<file path="src/rtl/mem_arbiter.sv">
// Two-port round-robin arbiter in front of a single storage controller (IDLE/ISSUE/WAIT/DONE).
// Optional WAIT timeout with a sticky stuck flag is enabled by defining MEM_ARBITER_TIMEOUT_EN.
module mem_arbiter #(
  parameter int unsigned TIMEOUT_CYCLES = 1024,
  parameter logic [31:0] SRAM_LIMIT     = 32'h0000_2000
) (
  input  logic        clk,
  input  logic        rst,
  input  logic        p0_valid,
  input  logic [31:0] p0_addr,
  output logic        p0_ready,
  output logic        p0_rvalid,
  output logic [31:0] p0_rdata,
  output logic        p0_err,
  input  logic        p1_valid,
  input  logic        p1_we,
  input  logic [31:0] p1_addr,
  input  logic [31:0] p1_wdata,
  input  logic [3:0]  p1_be,
  output logic        p1_ready,
  output logic        p1_rvalid,
  output logic [31:0] p1_rdata,
  output logic        p1_err,
  output logic        memory_access,
  output logic        memory_is_writing,
  output logic [31:0] addr,
  output logic [31:0] d_in,
  output logic [3:0]  mem_be,
  input  logic [31:0] d_out,
  input  logic        out_valid,
  input  logic        set_programming_mode,
  output logic        busy,
  output logic        stuck
);

  typedef enum logic [1:0] {IDLE, ISSUE, WAIT, DONE} state_t;

  state_t      state_q, state_d;
  logic        rr_q, rr_d;
  logic        port_q, port_d;
  logic        we_q, we_d;
  logic [31:0] addr_q, addr_d;
  logic [31:0] wdata_q, wdata_d;
  logic [3:0]  be_q, be_d;
  logic [31:0] rdata_q, rdata_d;
  logic        err_q, err_d;
  logic        stuck_q, stuck_d;

  logic gnt0, gnt1, can_grant, hs0, hs1, wait_expired;

`ifdef MEM_ARBITER_TIMEOUT_EN
  localparam logic [15:0] TO_LAST = 16'(TIMEOUT_CYCLES - 1);
  logic [15:0] cnt_q, cnt_d;
`endif

  // rr_q=0 prefers port 0 on contention; a lone requester always wins.
  assign gnt0      = p0_valid & (~p1_valid | ~rr_q);
  assign gnt1      = p1_valid & (~p0_valid |  rr_q);
  assign can_grant = (state_q == IDLE) & ~set_programming_mode & ~stuck_q & ~rst;
  assign hs0       = can_grant & gnt0;
  assign hs1       = can_grant & gnt1;

  always_ff @(posedge clk) begin
    if (rst) begin
      state_q <= IDLE;
      rr_q    <= 1'b0;
      port_q  <= 1'b0;
      we_q    <= 1'b0;
      addr_q  <= '0;
      wdata_q <= '0;
      be_q    <= '0;
      rdata_q <= '0;
      err_q   <= 1'b0;
      stuck_q <= 1'b0;
    end else begin
      state_q <= state_d;
      rr_q    <= rr_d;
      port_q  <= port_d;
      we_q    <= we_d;
      addr_q  <= addr_d;
      wdata_q <= wdata_d;
      be_q    <= be_d;
      rdata_q <= rdata_d;
      err_q   <= err_d;
      stuck_q <= stuck_d;
    end
  end

`ifdef MEM_ARBITER_TIMEOUT_EN
  always_ff @(posedge clk) begin
    if (rst) cnt_q <= '0;
    else     cnt_q <= cnt_d;
  end
  assign wait_expired = (cnt_q == TO_LAST);
`else
  assign wait_expired = 1'b0;
`endif

  always_comb begin
    state_d = state_q;
    rr_d    = rr_q;
    port_d  = port_q;
    we_d    = we_q;
    addr_d  = addr_q;
    wdata_d = wdata_q;
    be_d    = be_q;
    rdata_d = rdata_q;
    err_d   = err_q;
    stuck_d = stuck_q;
`ifdef MEM_ARBITER_TIMEOUT_EN
    cnt_d   = cnt_q;
`endif
    case (state_q)
      IDLE: begin
        if (hs0) begin
          state_d = ISSUE;
          rr_d    = 1'b1;
          port_d  = 1'b0;
          we_d    = 1'b0;
          addr_d  = p0_addr;
          wdata_d = '0;
          be_d    = 4'hF;
          rdata_d = '0;
          err_d   = 1'b0;
        end else if (hs1) begin
          rr_d    = 1'b0;
          port_d  = 1'b1;
          we_d    = p1_we;
          addr_d  = p1_addr;
          wdata_d = p1_wdata;
          be_d    = p1_be;
          rdata_d = '0;
          // Writes beyond SRAM are rejected without touching storage.
          if (p1_we && (p1_addr >= SRAM_LIMIT)) begin
            state_d = DONE;
            err_d   = 1'b1;
          end else begin
            state_d = ISSUE;
            err_d   = 1'b0;
          end
        end
      end
      ISSUE: begin
        if (set_programming_mode) begin
          state_d = DONE;
          err_d   = 1'b1;
          rdata_d = '0;
        end else begin
          state_d = WAIT;
`ifdef MEM_ARBITER_TIMEOUT_EN
          cnt_d   = '0;
`endif
        end
      end
      WAIT: begin
        // Programming mode takes priority over a coincident out_valid.
        if (set_programming_mode) begin
          state_d = DONE;
          err_d   = 1'b1;
          rdata_d = '0;
        end else if (we_q) begin
          state_d = DONE;
          err_d   = 1'b0;
        end else if (out_valid) begin
          state_d = DONE;
          err_d   = 1'b0;
          rdata_d = d_out;
        end else if (wait_expired) begin
          state_d = DONE;
          err_d   = 1'b1;
          rdata_d = '0;
          stuck_d = 1'b1;
        end else begin
`ifdef MEM_ARBITER_TIMEOUT_EN
          cnt_d   = cnt_q + 16'd1;
`endif
        end
      end
      DONE: state_d = IDLE;
      default: state_d = IDLE;
    endcase
  end

  logic active, in_done;

  always_comb begin
    active            = ~rst & (state_q != IDLE);
    in_done           = ~rst & (state_q == DONE);
    p0_ready          = hs0;
    p1_ready          = hs1;
    memory_access     = ~rst & (state_q == ISSUE);
    memory_is_writing = active & we_q;
    addr              = active ? addr_q  : 32'h0;
    d_in              = active ? wdata_q : 32'h0;
    mem_be            = active ? be_q    : 4'h0;
    p0_rvalid         = in_done & ~port_q;
    p1_rvalid         = in_done &  port_q;
    p0_rdata          = (in_done & ~port_q) ? rdata_q : 32'h0;
    p1_rdata          = (in_done &  port_q) ? rdata_q : 32'h0;
    p0_err            = in_done & ~port_q & err_q;
    p1_err            = in_done &  port_q & err_q;
    busy              = active;
    stuck             = ~rst & stuck_q;
  end

endmodule

</file>
<file path="config.mk">
export PLATFORM = asap7
export DESIGN_NAME = mem_arbiter
export DESIGN_NICKNAME = d
export VERILOG_FILES = /design/src/rtl/mem_arbiter.sv
export SDC_FILE = /design/constraint.sdc
export NUM_CORES = 1
export LEC_CHECK = 0
export ABC_AREA = 1
export CORE_ASPECT_RATIO = 0.6
export CORE_MARGIN = 2
export CORE_UTILIZATION = 50
export CORNER = TC
export DETAILED_ROUTE_END_ITERATION = 7
export DONT_BUFFER_PORTS = 1
export GPL_TIMING_DRIVEN = 0
export HOLD_SLACK_MARGIN = 5.0
export PLACE_DENSITY = 0.68
export SLEW_MARGIN = 20
export SYNTH_ARGS = -nofsm -noshare
export SYNTH_HDL_FRONTEND = slang
export SYNTH_SLANG_ARGS = --single-unit
</file>
<file path="constraint.sdc">
# times in ps, capacitances in fF
create_clock -name clk -period 600 [get_ports clk]
set_clock_uncertainty 20 [all_clocks]
set_input_delay 60 -clock clk [delete_from_list [all_inputs] [get_ports clk]]
set_output_delay 60 -clock clk [all_outputs]
set_load 1 [all_outputs]
</file>
==> run summary, run 1 <==
Overall die height: 14.3 um. The synthesized netlist devotes 0% of its cell area to XOR and XNOR gates. The synthesized netlist devotes 27.5% of its cell area to compound gates. During I/O placement, the number of pins put on the boundary was 281. The slew at the pin with the worst max-slew slack is 95.2 ps, and the remaining global-route overflow is 0. For this run, the post-layout net count is 1145.

The tools report the clock tree root buffer cell as BUFx4. TritonCTS built the clock tree. The register-to-register setup slack was 239 ps. The gate family responsible for the most delay along the worst path was simple AND/OR/NAND/NOR gates. The run gives 3 as the maximum level of the CTS H-tree. For the starting density of the core, the log shows 51.9%. Counting every net in the synthesized netlist gives 879.

The peak clock frequency supported by timing is 2570 MHz. The run finished with clean final reports. Summing the areas of all and, or, nand and nor instances in the mapped netlist gives 27.0% of the synthesized area. At the end of routability-driven placement, the weighted congestion stood at 0.550. In this run the tool buffered the top-level ports with 0 buffer cells. The critical path starts at state_q[0]$_SDFFE_PP0P_. The tools report the data required time at the worst endpoint as 520 ps. Largest stage delay on the critical path: 69 ps. The detailed-routing iteration count for the pre-antenna-repair pass was 4.

Setup TNS: 0 ps. The depth of the critical timing path with buffers and inverters included was 5; the overall track demand over capacity in global routing was 9.57%. For the routed length on M3, the log shows 1100 um. Worst min-delay path category: in2reg. No sink is reached through more buffers than the 2 on the longest clock path. Later-pin clock latency in the skew report: 67 ps. Type of element capturing the critical path: a primary output. Summing every instance area after synthesis gives 89.1 um2.

For the post-route antenna net violation count, the log shows 0. After synthesis, the largest family of logic cells by area is compound AO/OA/AOI/OAI gates. The worst setup path is launched from a register. The HPWL reported at the end of detailed placement was 1950 um; the number of buffers created by CTS was 9. The worst register-to-register path begins at state_q[0]$_SDFFE_PP0P_. The clock net in this run drives a total of 106 sinks. The detailed router finished its first iteration with 97 violations. Cell seen most often among critical-path stages: BUFx2. The critical-path maximum fanout works out to 10. The run gives 0 as the number of hold violations in the final report. Synthesis produced 740 cells. The mean area per synthesized cell was 0.120 um2; the worst-case reg-to-reg path depth was 8. The share of synthesized area in the top cell type comes to 34.7%.

The tools report the core region area as 172 um2. Most common cell after layout, fill and taps aside: BUFx2. The number of gates resized after CTS was 0. The fraction of layout instances using a drive strength above 1 is 50.7%, and the die footprint is 304 um2.

Number of buffers and inverters on the critical path: 2. The standard cell with the maximum stage delay on the critical path is DFFHQNx1. The first global-routing pass estimated 3760 um of wire.

The floorplan has 37 rows. The finished cells cover 112 um2. The count of inserted antenna diode cells came out at 0.

After clock tree synthesis, the setup repair step added 0 buffers. The post-route minimum period was 389 ps; the distinct cell type count of the synthesized netlist was 27. In this run the horizontal extent of the chip is 21.2 um.

The run gives 343 um as the M4 layer wire length in the routed design. Setup repair after global routing left no endpoint under its margin. By area the synthesized netlist is led by DFFHQNx1 (35%), AND2x2 (17%), AOI211x1 (6.3%). The data arrival at the endpoint of the critical path is 309 ps. For this run, design rule violations remaining after detail routing come to 0. Setup violations remaining at the end of the flow were counted as 0. After layout, the worst path uses 64.8% of the clock period. In this run the power density over the cells is 5110 nW/um2. Of the total synthesized cell area, the portion taken by full adders, half adders and majority gates is 0%. In this run the cell area measured after placement is 91.3 um2. Traced cell by cell, the critical path runs through AND2x2, NAND2x2, NOR2x1, BUFx2, BUFx2. The capturing instance or port of the critical path is p1_ready. The worst-case IR drop observed on VDD is 0.00171 V.

In the final routing, the length of wire on M2 measures 953 um. The critical path is of the reg2out type. The final route contains 7447 vias. The maximum number of pins on one net before global-route repair is 19, and the wire length per cell after detailed routing is 2.40 um. Top cell type by total area after synthesis: DFFHQNx1. For the final number of max-transition violations, the log shows 0.

For the number of warning messages in the yosys log, the log shows 1. The end of the worst register-to-register path was rdata_q[5]$_SDFFE_PP0P_. Via count of the first global-routing pass: 6720. Max-cap violations in this run came to 0. The total leakage power is 108 nW, and the total wire length after detailed routing is 2610 um. The count of fill cells added during filler insertion is 847. The post-CTS clock slew at the launch and capture registers of the worst setup and hold paths came out at 32 ps. In the routed layout, each cell is associated on average with a via count of 6.86.

Of the synthesized area, sequential elements account for 34.7%. The tools report the worst slew margin relative to its limit as 70.3%. The post-synthesis to final-layout area growth is 26.1%. The post-synthesis register bit count came out at 106.

The library cells used most frequently in the layout, excluding fill and tap cells, are BUFx2 (304), AND2x2 (170), INVx1 (119), DFFHQNx1 (106), NOR2x1 (52).
worst min path at each step:
| stage | slack [ps] | startpoint | cells past startpoint | to |
|---|---|---|---|---|
| floorplan | 44 | err_q$_SDFFE_PP0P_ | 3 | err_q$_SDFFE_PP0P_ |
| global placement | 47 | p0_addr[21] | 2 | addr_q[21]$_SDFFE_PP0P_ |
| detailed placement | 47 | p0_addr[21] | 2 | addr_q[21]$_SDFFE_PP0P_ |
| CTS | -13 | p1_wdata[12] | 2 | wdata_q[12]$_SDFFE_PP0P_ |
| global route | 5 | p1_wdata[1] | 3 | wdata_q[1]$_SDFFE_PP0P_ |
| finish | 8 | p1_addr[11] | 4 | addr_q[11]$_SDFFE_PP0P_ |
metal layers:
metal  vias to the layer above  global-route usage [%]
M1                        2865                       -
M2                        3829                    20.3
M3                         569                    16.7
M4                         182                    5.64
M5                           2                    4.81
M6                           0                       0
M7                           -                       0
through the flow:
step / setup slack [ps] / hold slack [ps] / cells / power [mW] / util [%]
after CTS: 207 / -13.3 / 998 / 0.564 / 61.8
after floorplan: 283 / 43.8 / 740 / 0.386 / -
after global routing: 198 / 4.94 / 1085 / 0.593 / 65.5
after global placement: 246 / 46.7 / 814 / 0.400 / 53.2
final: 211 / 7.94 / 1085 / 0.575 / 65.5
after detailed placement: 246 / 47.0 / 814 / 0.402 / 53.2
synthesized netlist by cell type:
cell type  count
OAI21x1       39
NAND3x1        1
AOI21x1       35
BUFx5          1
INVx1        119
AOI22x1       29
BUFx2         48
BUFx6f         2
AO21x1         7
BUFx4f         3
NAND2x1       40
NAND2x2        1
NOR3x1         1
AND2x2       170
NOR2x2         1
OA21x2        12
AND3x1         4
BUFx3          1
AO22x1        31
NOR2x1        52
OA211x2        1
TIELOx1        1
AOI211x1      32
OR4x1          1
OR2x2          1
INVx2          1
DFFHQNx1     106
worst min-delay path, delay by kind of cell:
kind	cells	cell delay [ps]
AO/OA/AOI/OAI	2	15
buffers and inverters	2	36
power by group:
group	leakage, nW	internal (mW)	switching (mW)
Clock	2.74	0.0574	0.0755
Combinational	81.2	0.0819	0.108
Sequential	23.5	0.245	0.00655
Total	108	0.385	0.190
final cells by class:
cell class                      count  area [um2]  share of cell area, %
Clock buffer                       12        1.63                   1.45
Tap cell                           74        2.16                   1.92
Tie cell                            1      0.0437                 0.0389
Buffer                             55        4.34                   3.87
Sequential cell                   106        30.9                   27.5
Clock inverter                      4       0.875                  0.779
Timing Repair Buffer              255        18.6                   16.5
Inverter                          120        5.26                   4.68
Multi-Input combinational cell    458        48.6                   43.2
what timing repair did:
item,4_1_cts,5_1_grt
hold buffers,168,87
setup endpoints to repair,0,0
hold endpoints to repair,103,62
sequential cells by signal, summed over array words and instances (netlist names):
register,cells
err_q,1
addr_q,32
be_q,4
port_q,1
state_q,2
rdata_q,32
wdata_q,32
rr_q,1
we_q,1
cell families (layout without fill, tap and decap cells):
| logic type | Yosys count | in the layout |
|---|---|---|
| simple gates | 272 | 272 |
| compound gates | 186 | 186 |
| buf+inv | 175 | 446 |
| other cells | 1 | 1 |
| flops | 106 | 106 |
(Power assumes the default switching activity.)
==> run 2: changes to the inputs <==
- ABC_AREA: 1 -> 0
- clock period: 600 -> 390 ps (I/O delays scaled with it)
==> run summary, run 2 <==
The tools report the clock tree root buffer cell as BUFx4. For this design the total switching power over the nets is 0.210 mW. The worst slew margin relative to its limit came out at 79.5%. Summed over all nets, the half-perimeter wirelength after detailed placement is 1850 um. The cell seen most often among critical-path stages was BUFx2. The critical-path maximum fanout came out at 10. The internal power of the cells totals 0.536 mW. Routability-driven placement finished with a final weighted congestion of 0.577. The tightest min-delay check is of the in2reg type.

TritonCTS built the clock tree. In the detailed route, the total length drawn on M3 is 1170 um. After Yosys synthesis, full adders, half adders and majority gates account for 0% of the synthesized area. The first global-routing pass estimated 3590 um of wire. In the synthesized netlist, the cells that appear most often are NOR2x1 (205), DFFHQNx1 (106), OR3x1 (70). The post-layout net count was 1181.

In the synthesized netlist the dominant register cell turns out to be DFFHQNx1. The overall die height came out at 14.0 um. The top cell type by total area after synthesis was DFFHQNx1. Setup violations remaining at the end of the flow were counted as 0. The filler cells instantiated in the layout total 790. In this run the core area contains 36 standard-cell rows. The number of hold violations in the final report came out at 0. Basic-gate share of the synthesized area counting and, or, nand and nor cells: 38.5%. The routed layout has 7749 vias. Dividing the detail-routed wire length by the instance count gives 2.39 um. Per report_power, the clock group accounts for 30.2% of the total. On the critical path, the stage with the largest delay is an instance of DFFHQNx1. Timing would allow up to 2720 MHz. Summed over all layers, the routed wires come to 2680 um.

Setup repair after global routing left no endpoint under its margin. The flow ran to the end, and the final reports show no timing, DRC or antenna violations. The design area is 113 um2. Per report_power, the sequential group accounts for 46.9% of the total. After the first detailed-routing iteration, the DRC count stood at 114. The kind of launch point of the worst setup path is a register.

The number of nets handed over by synthesis was 826. The post-layout total power is 0.746 mW, and the M4 demand-to-capacity share in global routing is 6.03%. The power density over cell area came out at 6630 nW/um2.

Across all hold checks on the routed design, the worst slack comes to 6.40 ps. For the post-detailed-placement cell area, the log shows 85.1 um2. The ratio of routed vias to standard cells works out to 6.92.

The signal on the critical path passes through BUFx6f, OR4x1, BUFx2, BUFx2, NOR2x1. After global routing, the most crowded layer is M2. The count of buffers added on input and output ports is 0. Across the VDD grid, the largest voltage drop is 0.00363 V. The cell count after synthesis came out at 687. The post-synthesis register bit count was 106. The share of the Yosys chip area taken by registers is 37.2%.

The tools report the later-pin clock latency in the skew report as 67 ps. For the worst setup path, the data required time is 331 ps. The mean area per synthesized cell is 0.121 um2, and the post-CTS clock slew at the launch and capture registers of the worst setup and hold paths is 35 ps. Net switching is 28.1% of the power. The post-synthesis async set-or-reset flop share was 0%. The tools report the post-route core utilization as 69.9%. The maximum level of the CTS H-tree is 3, and the count of cells resized by post-cts repair is 0. For the worst setup path, the data arrival time is 309 ps. STA classifies the critical path endpoint as a primary output.

In the finished design, the share of the clock period the worst path needs comes to 94.4%. For the cell area after synthesis, the log shows 83.0 um2. The pre-antenna-repair detailed-routing pass consisted of 4 iterations. The area growth from synthesis to layout is 35.6%. In the routed design, unresolved DRC markers number 0. Wire segments on M4 add up to 390 um in the final route.

The via count of the first global-routing pass came out at 6537. By area, the combinational part of the netlist is dominated by simple AND/OR/NAND/NOR gates. The M2 track demand over resource in global routing is 20.2%, and the final number of max-transition violations is 0. For the pin with the worst max-slew slack, the measured transition is 65.5 ps.

The tree built by TritonCTS fans out to 106 sinks. Leaving out fill and tap cells, the most frequent cells in the layout are BUFx2 (390), NOR2x1 (205), DFFHQNx1 (106), OR3x1 (70). In this run, the combinational gates consume 22.9% of the power. The share of synthesized area in the top cell type comes to 37.2%. Clock tree synthesis inserted a total of 9 buffers.

The count of inserted antenna diode cells was 0; the fraction of M3 tracks used by global routing was 16.9%. The core region area came out at 161 um2. In the final layout, the registers with the most flip-flops are addr_q x32, rdata_q x32, wdata_q x32. Across the run, the number of max-cap violations was 0. The longest clock path from root to sink contains 2 buffers. The synthesized netlist contains 32 unique library cells. The largest stage delay on the critical path was 69 ps. In the global route stage, overall resource usage came out at 9.75%.

The maximum number of pins on one net before global-route repair is 18, and the total leakage power is 109 nW. The fraction of layout instances using a drive strength above 1 was 47.8%. In the post-synthesis netlist, the cell with the most instances is NOR2x1. The die covers 289 um2. For the wire length on M2, the log shows 895 um. By area the synthesized netlist is led by DFFHQNx1 (37%), NOR2x1 (22%), OA21x2 (8.1%). The synthesized netlist devotes 0.193% of its cell area to XOR and XNOR gates. The synthesized netlist devotes 15.5% of its cell area to compound gates. The post-route minimum period was 368 ps; the remaining global-route overflow was 0. 281 I/O pins were placed. The die is 20.6 um wide.

Once the floorplan was initialized, standard cells occupied 51.5% of the core. Leaving out fill and tap cells, the most frequent cell in the layout is BUFx2. The type of the worst setup path is reg2out. For the final routed database, the setup TNS stands at 0 ps. The detail route stage leaves a number of antenna-violating nets equal to 0.

For the number of warning messages in the yosys log, the log shows 1.
## run 2: cell types whose count changed after synthesis, sizes merged, moves of 26 or more
cell    delta
AND2     -168
NAND2     +26
AOI211    -32
AOI22     -29
OA21      +54
AOI21     -33
OR3       +71
INV       -74
NOR2     +152
OAI21     -38
## run 2: layout make-up
class	instances	area [um2]	area share, %
sequential	106	30.9	27.4
tie	1	0.0437	0.0388
buffer	58	4.97	4.41
timing repair buffer	344	25.1	22.3
inverter	46	2.04	1.81
clock inverter	2	0.233	0.207
multi-input combinational	476	45.1	40.0
tap	72	2.10	1.86
clock buffer	14	2.19	1.94
## run 2: per-layer routing
| layer | share of wire (%) | vias to the layer above |
|---|---|---|
| M4 | 15 | 204 |
| M7 | 0.15 | - |
| M5 | 8.1 | 2 |
| M1 | - | 2923 |
| M3 | 44 | 645 |
| M2 | 33 | 3973 |
| M6 | 0 | 2 |
## run 2: what timing repair did
action	in CTS	in global routing
hold buffers	157	187
hold endpoints to repair	106	61
setup buffers	0	0
## run 2: worst paths after layout
| check | slack (ps) | cells past startpoint | from | endpoint |
|---|---|---|---|---|
| setup / recovery | 22 | 5 | state_q[1]$_SDFFE_PP0P_ | p1_rdata[2] |
| setup reg to reg | 49 | 9 | state_q[1]$_SDFFE_PP0P_ | wdata_q[17]$_SDFFE_PP0P_ |
| hold / removal | 6 | 6 | d_out[29] | rdata_q[29]$_SDFFE_PP0P_ |
| hold reg to reg | 49 | 2 | rdata_q[2]$_SDFFE_PP0P_ | rdata_q[2]$_SDFFE_PP0P_ |
## run 2: cells by family (layout without fill, tap and decap cells)
logic type | after synthesis | count (layout)
DFF | 106 | 106
xor gates and xnor gates | 1 | 1
other | 1 | 1
buffers and inverters | 104 | 464
and+or+nand+nor | 361 | 361
AOI/OAI and AO/OA | 114 | 114
## run 2: power by group through the flow
stage	registers (mW)	clock network [mW]	logic, mW
floorplan	0.363	0	0.104
global placement	0.364	0	0.117
detailed placement	0.365	0	0.118
CTS	0.350	0.227	0.138
global route	0.351	0.235	0.178
finish	0.350	0.225	0.171
## run 2: through the flow
| stage | cells | worst slack [ps] |
|---|---|---|
| after floorplan | 687 | 109 |
| after global placement | 759 | 94.3 |
| after detailed placement | 759 | 91.5 |
| after CTS | 932 | 23.7 |
| after global routing | 1119 | 12.0 |
| final | 1119 | 21.8 |
## run 2: worst max-delay path, delay by kind of cell, from the launching register on
| kind | cells | cell delay [ps] |
|---|---|---|
| flip-flops | 1 | 69 |
| AND/OR/NAND/NOR | 2 | 60 |
| buffers and inverters | 3 | 107 |
==> run 3: changes to the inputs <==
- CORE_UTILIZATION: 50 -> 42
- HOLD_SLACK_MARGIN: 5.0 -> unset
==> run summary, run 3 (same netlist as run 2, synthesis figures left out) <==
The count of inserted antenna diode cells is 0. The die footprint came out at 330 um2. Number of DRC markers in iteration 0: 89.

The setup TNS is 0 ps. Summing over every cut layer, the via total after detailed routing is 7425. The library cell used most frequently in the layout, excluding fill and tap cells, is BUFx2. The worst setup path is captured at a primary output. For the maximum number of pins on one net before global-route repair, the log shows 17. In this run the worst path has a maximum fanout of 10. The worst min-delay path category was in2reg. The logs give 0 for the remaining global-route overflow and 43.6% for the starting density of the core. The data required time at the worst endpoint was 331 ps; the number of hold violations in the final report was 0. The run gives 6600 as the via count of the first global-routing pass. The worst vdd rail ir drop is 0.00223 V, and the total number of placement rows is 39. OpenSTA, run right after detailed placement, puts the worst setup slack at 89.1 ps. The fraction of layout instances using a drive strength above 1 came out at 45.4%. At the worst endpoint, the arrival time is 311 ps.

At the end of the flow, the number of nets in the layout was 1137. The wire length per cell after detailed routing was 2.48 um. TritonCTS built the clock tree. The count of cells in the finished layout, fillers not included, comes to 1079. Clock latency on the worst-skew pair, taken at its later pin, is 68 ps. The largest registers in the layout are addr_q x32, rdata_q x32, wdata_q x32. The post-synthesis to final-layout area growth was 30.7%; the final setup violation count was 0. The run gives 2680 um as the total wire length after detailed routing. After legalization and detailed placement, the total HPWL measured 1970 um. The post-CTS clock slew at the launch and capture registers of the worst setup and hold paths was 31 ps. The slew at the pin with the worst max-slew slack is 70.1 ps, and the power density over cell area is 6190 nW/um2. After floorplanning, the core was sized to cover 190 um2. During I/O placement, the number of pins put on the boundary was 281. For this design, the sink count on the clock tree is 106. The slack of the critical path was 20.1 ps. The first TritonRoute pass finished after 4 iterations.

After detailed placement, the design holds a cell count of 765. The top cell types in the final layout, fill and taps aside, are BUFx2 (346), NOR2x1 (205), DFFHQNx1 (106), OR3x1 (70). The number of buffers created by CTS is 9, and the peak clock frequency supported by timing is 2700 MHz.

For this run, design rule violations remaining after detail routing come to 0. The clock tree root buffer cell was BUFx4. The die width came out at 22.2 um. The H-tree was split into 3 levels. In this run the tightest slew margin relative to its limit is 78.1%.

The clock passes through at most 2 buffers. In this run the remaining antenna-violating nets after routing total 0. The congestion estimate from routability-driven global placement came to 0.576. The worst path needs 370 ps of the cycle, external delays included.

For the first-pass GRT wire length, the log shows 3690 um. In the routed layout, each cell is associated on average with a via count of 6.88. Final number of max-transition violations: 0. After layout, the worst path uses 94.9% of the clock period. The quantity of I/O buffers inserted on ports works out to 0.

The worst setup path is launched from a register. Summed over all cells, the static leakage comes to 103 nW. Across the run, the number of max-cap violations was 0. The overall track demand over capacity in global routing is 8.88%. Setup repair after global routing left no endpoint under its margin. The overall die height came out at 14.9 um. The run finished with clean final reports.

The type of the worst setup path is reg2out.
-- run 3: changes by cell type in the layout (fill, tap and decap cells not counted) --
| cell | delta |
|---|---|
| BUFx10 | -1 |
| BUFx2 | -44 |
| BUFx24 | -2 |
| BUFx4f | -1 |
| INVx3 | +2 |
| INVx5 | +1 |
| INVx6 | -1 |
-- run 3: worst max-delay path, stage by stage, from the launching register on --
cell and delay [ps]:
DFFHQNx1 69, BUFx6f 30, OR4x1 38, BUFx2 33, BUFx2 46, NOR2x1 22
-- run 3: what timing repair did --
item	CTS	global route
setup buffers	0	0
hold buffers	157	143
endpoints found under the hold margin	104	56
resized for setup	0	0
-- run 3: cell type report --
type / instances / area (um2)
fillers: 929 / 82.0
multi-input cells: 476 / 45.1
flip-flops and latches: 106 / 30.9
repair buffers: 300 / 21.9
plain buffers: 58 / 4.97
well taps: 78 / 2.27
inverters: 46 / 2.04
clock buffers: 10 / 0.991
clock inverters: 4 / 0.365
tie cells: 1 / 0.0437
-- run 3: stage by stage --
stage	power (mW)	hold WS (ps)	utilization [%]	cell area, um2
final	0.672	3.34	57.0	109
after global routing	0.691	0.236	57.0	109
after global placement	0.481	32.3	44.8	85.3
after detailed placement	0.483	32.6	44.8	85.3
after CTS	0.650	-34.1	51.5	98.1
after floorplan	0.467	30.2	-	83.0
-- run 3: power by group --
group,leakage [nW],internal [mW],switching (mW)
clock network,1.58,0.0502,0.107
logic,77.8,0.0786,0.0862
registers,23.3,0.339,0.0113
-- run 3: layer usage --
layer	routed length (um)	vias to the layer above	GRT usage, %	share of wire [%]
M2	913	3810	18.4	34
M6	0	2	0	0
M1	-	2833	-	-
M7	0	-	0	0
M4	396	192	5.43	15
M3	1150	586	15.8	43
M5	216	2	4.31	8.1
-- run 3: path summary, 6_finish.rpt --
kind | from | end | slack [ps] | cells after the start
max | state_q[1]$_SDFFE_PP0P_ | p1_rdata[2] | 20 | 5
max reg2reg | state_q[1]$_SDFFE_PP0P_ | wdata_q[17]$_SDFFE_PP0P_ | 49 | 9
min reg2reg | rdata_q[8]$_SDFFE_PP0P_ | rdata_q[8]$_SDFFE_PP0P_ | 49 | 2
min | p1_wdata[21] | wdata_q[21]$_SDFFE_PP0P_ | 3 | 5
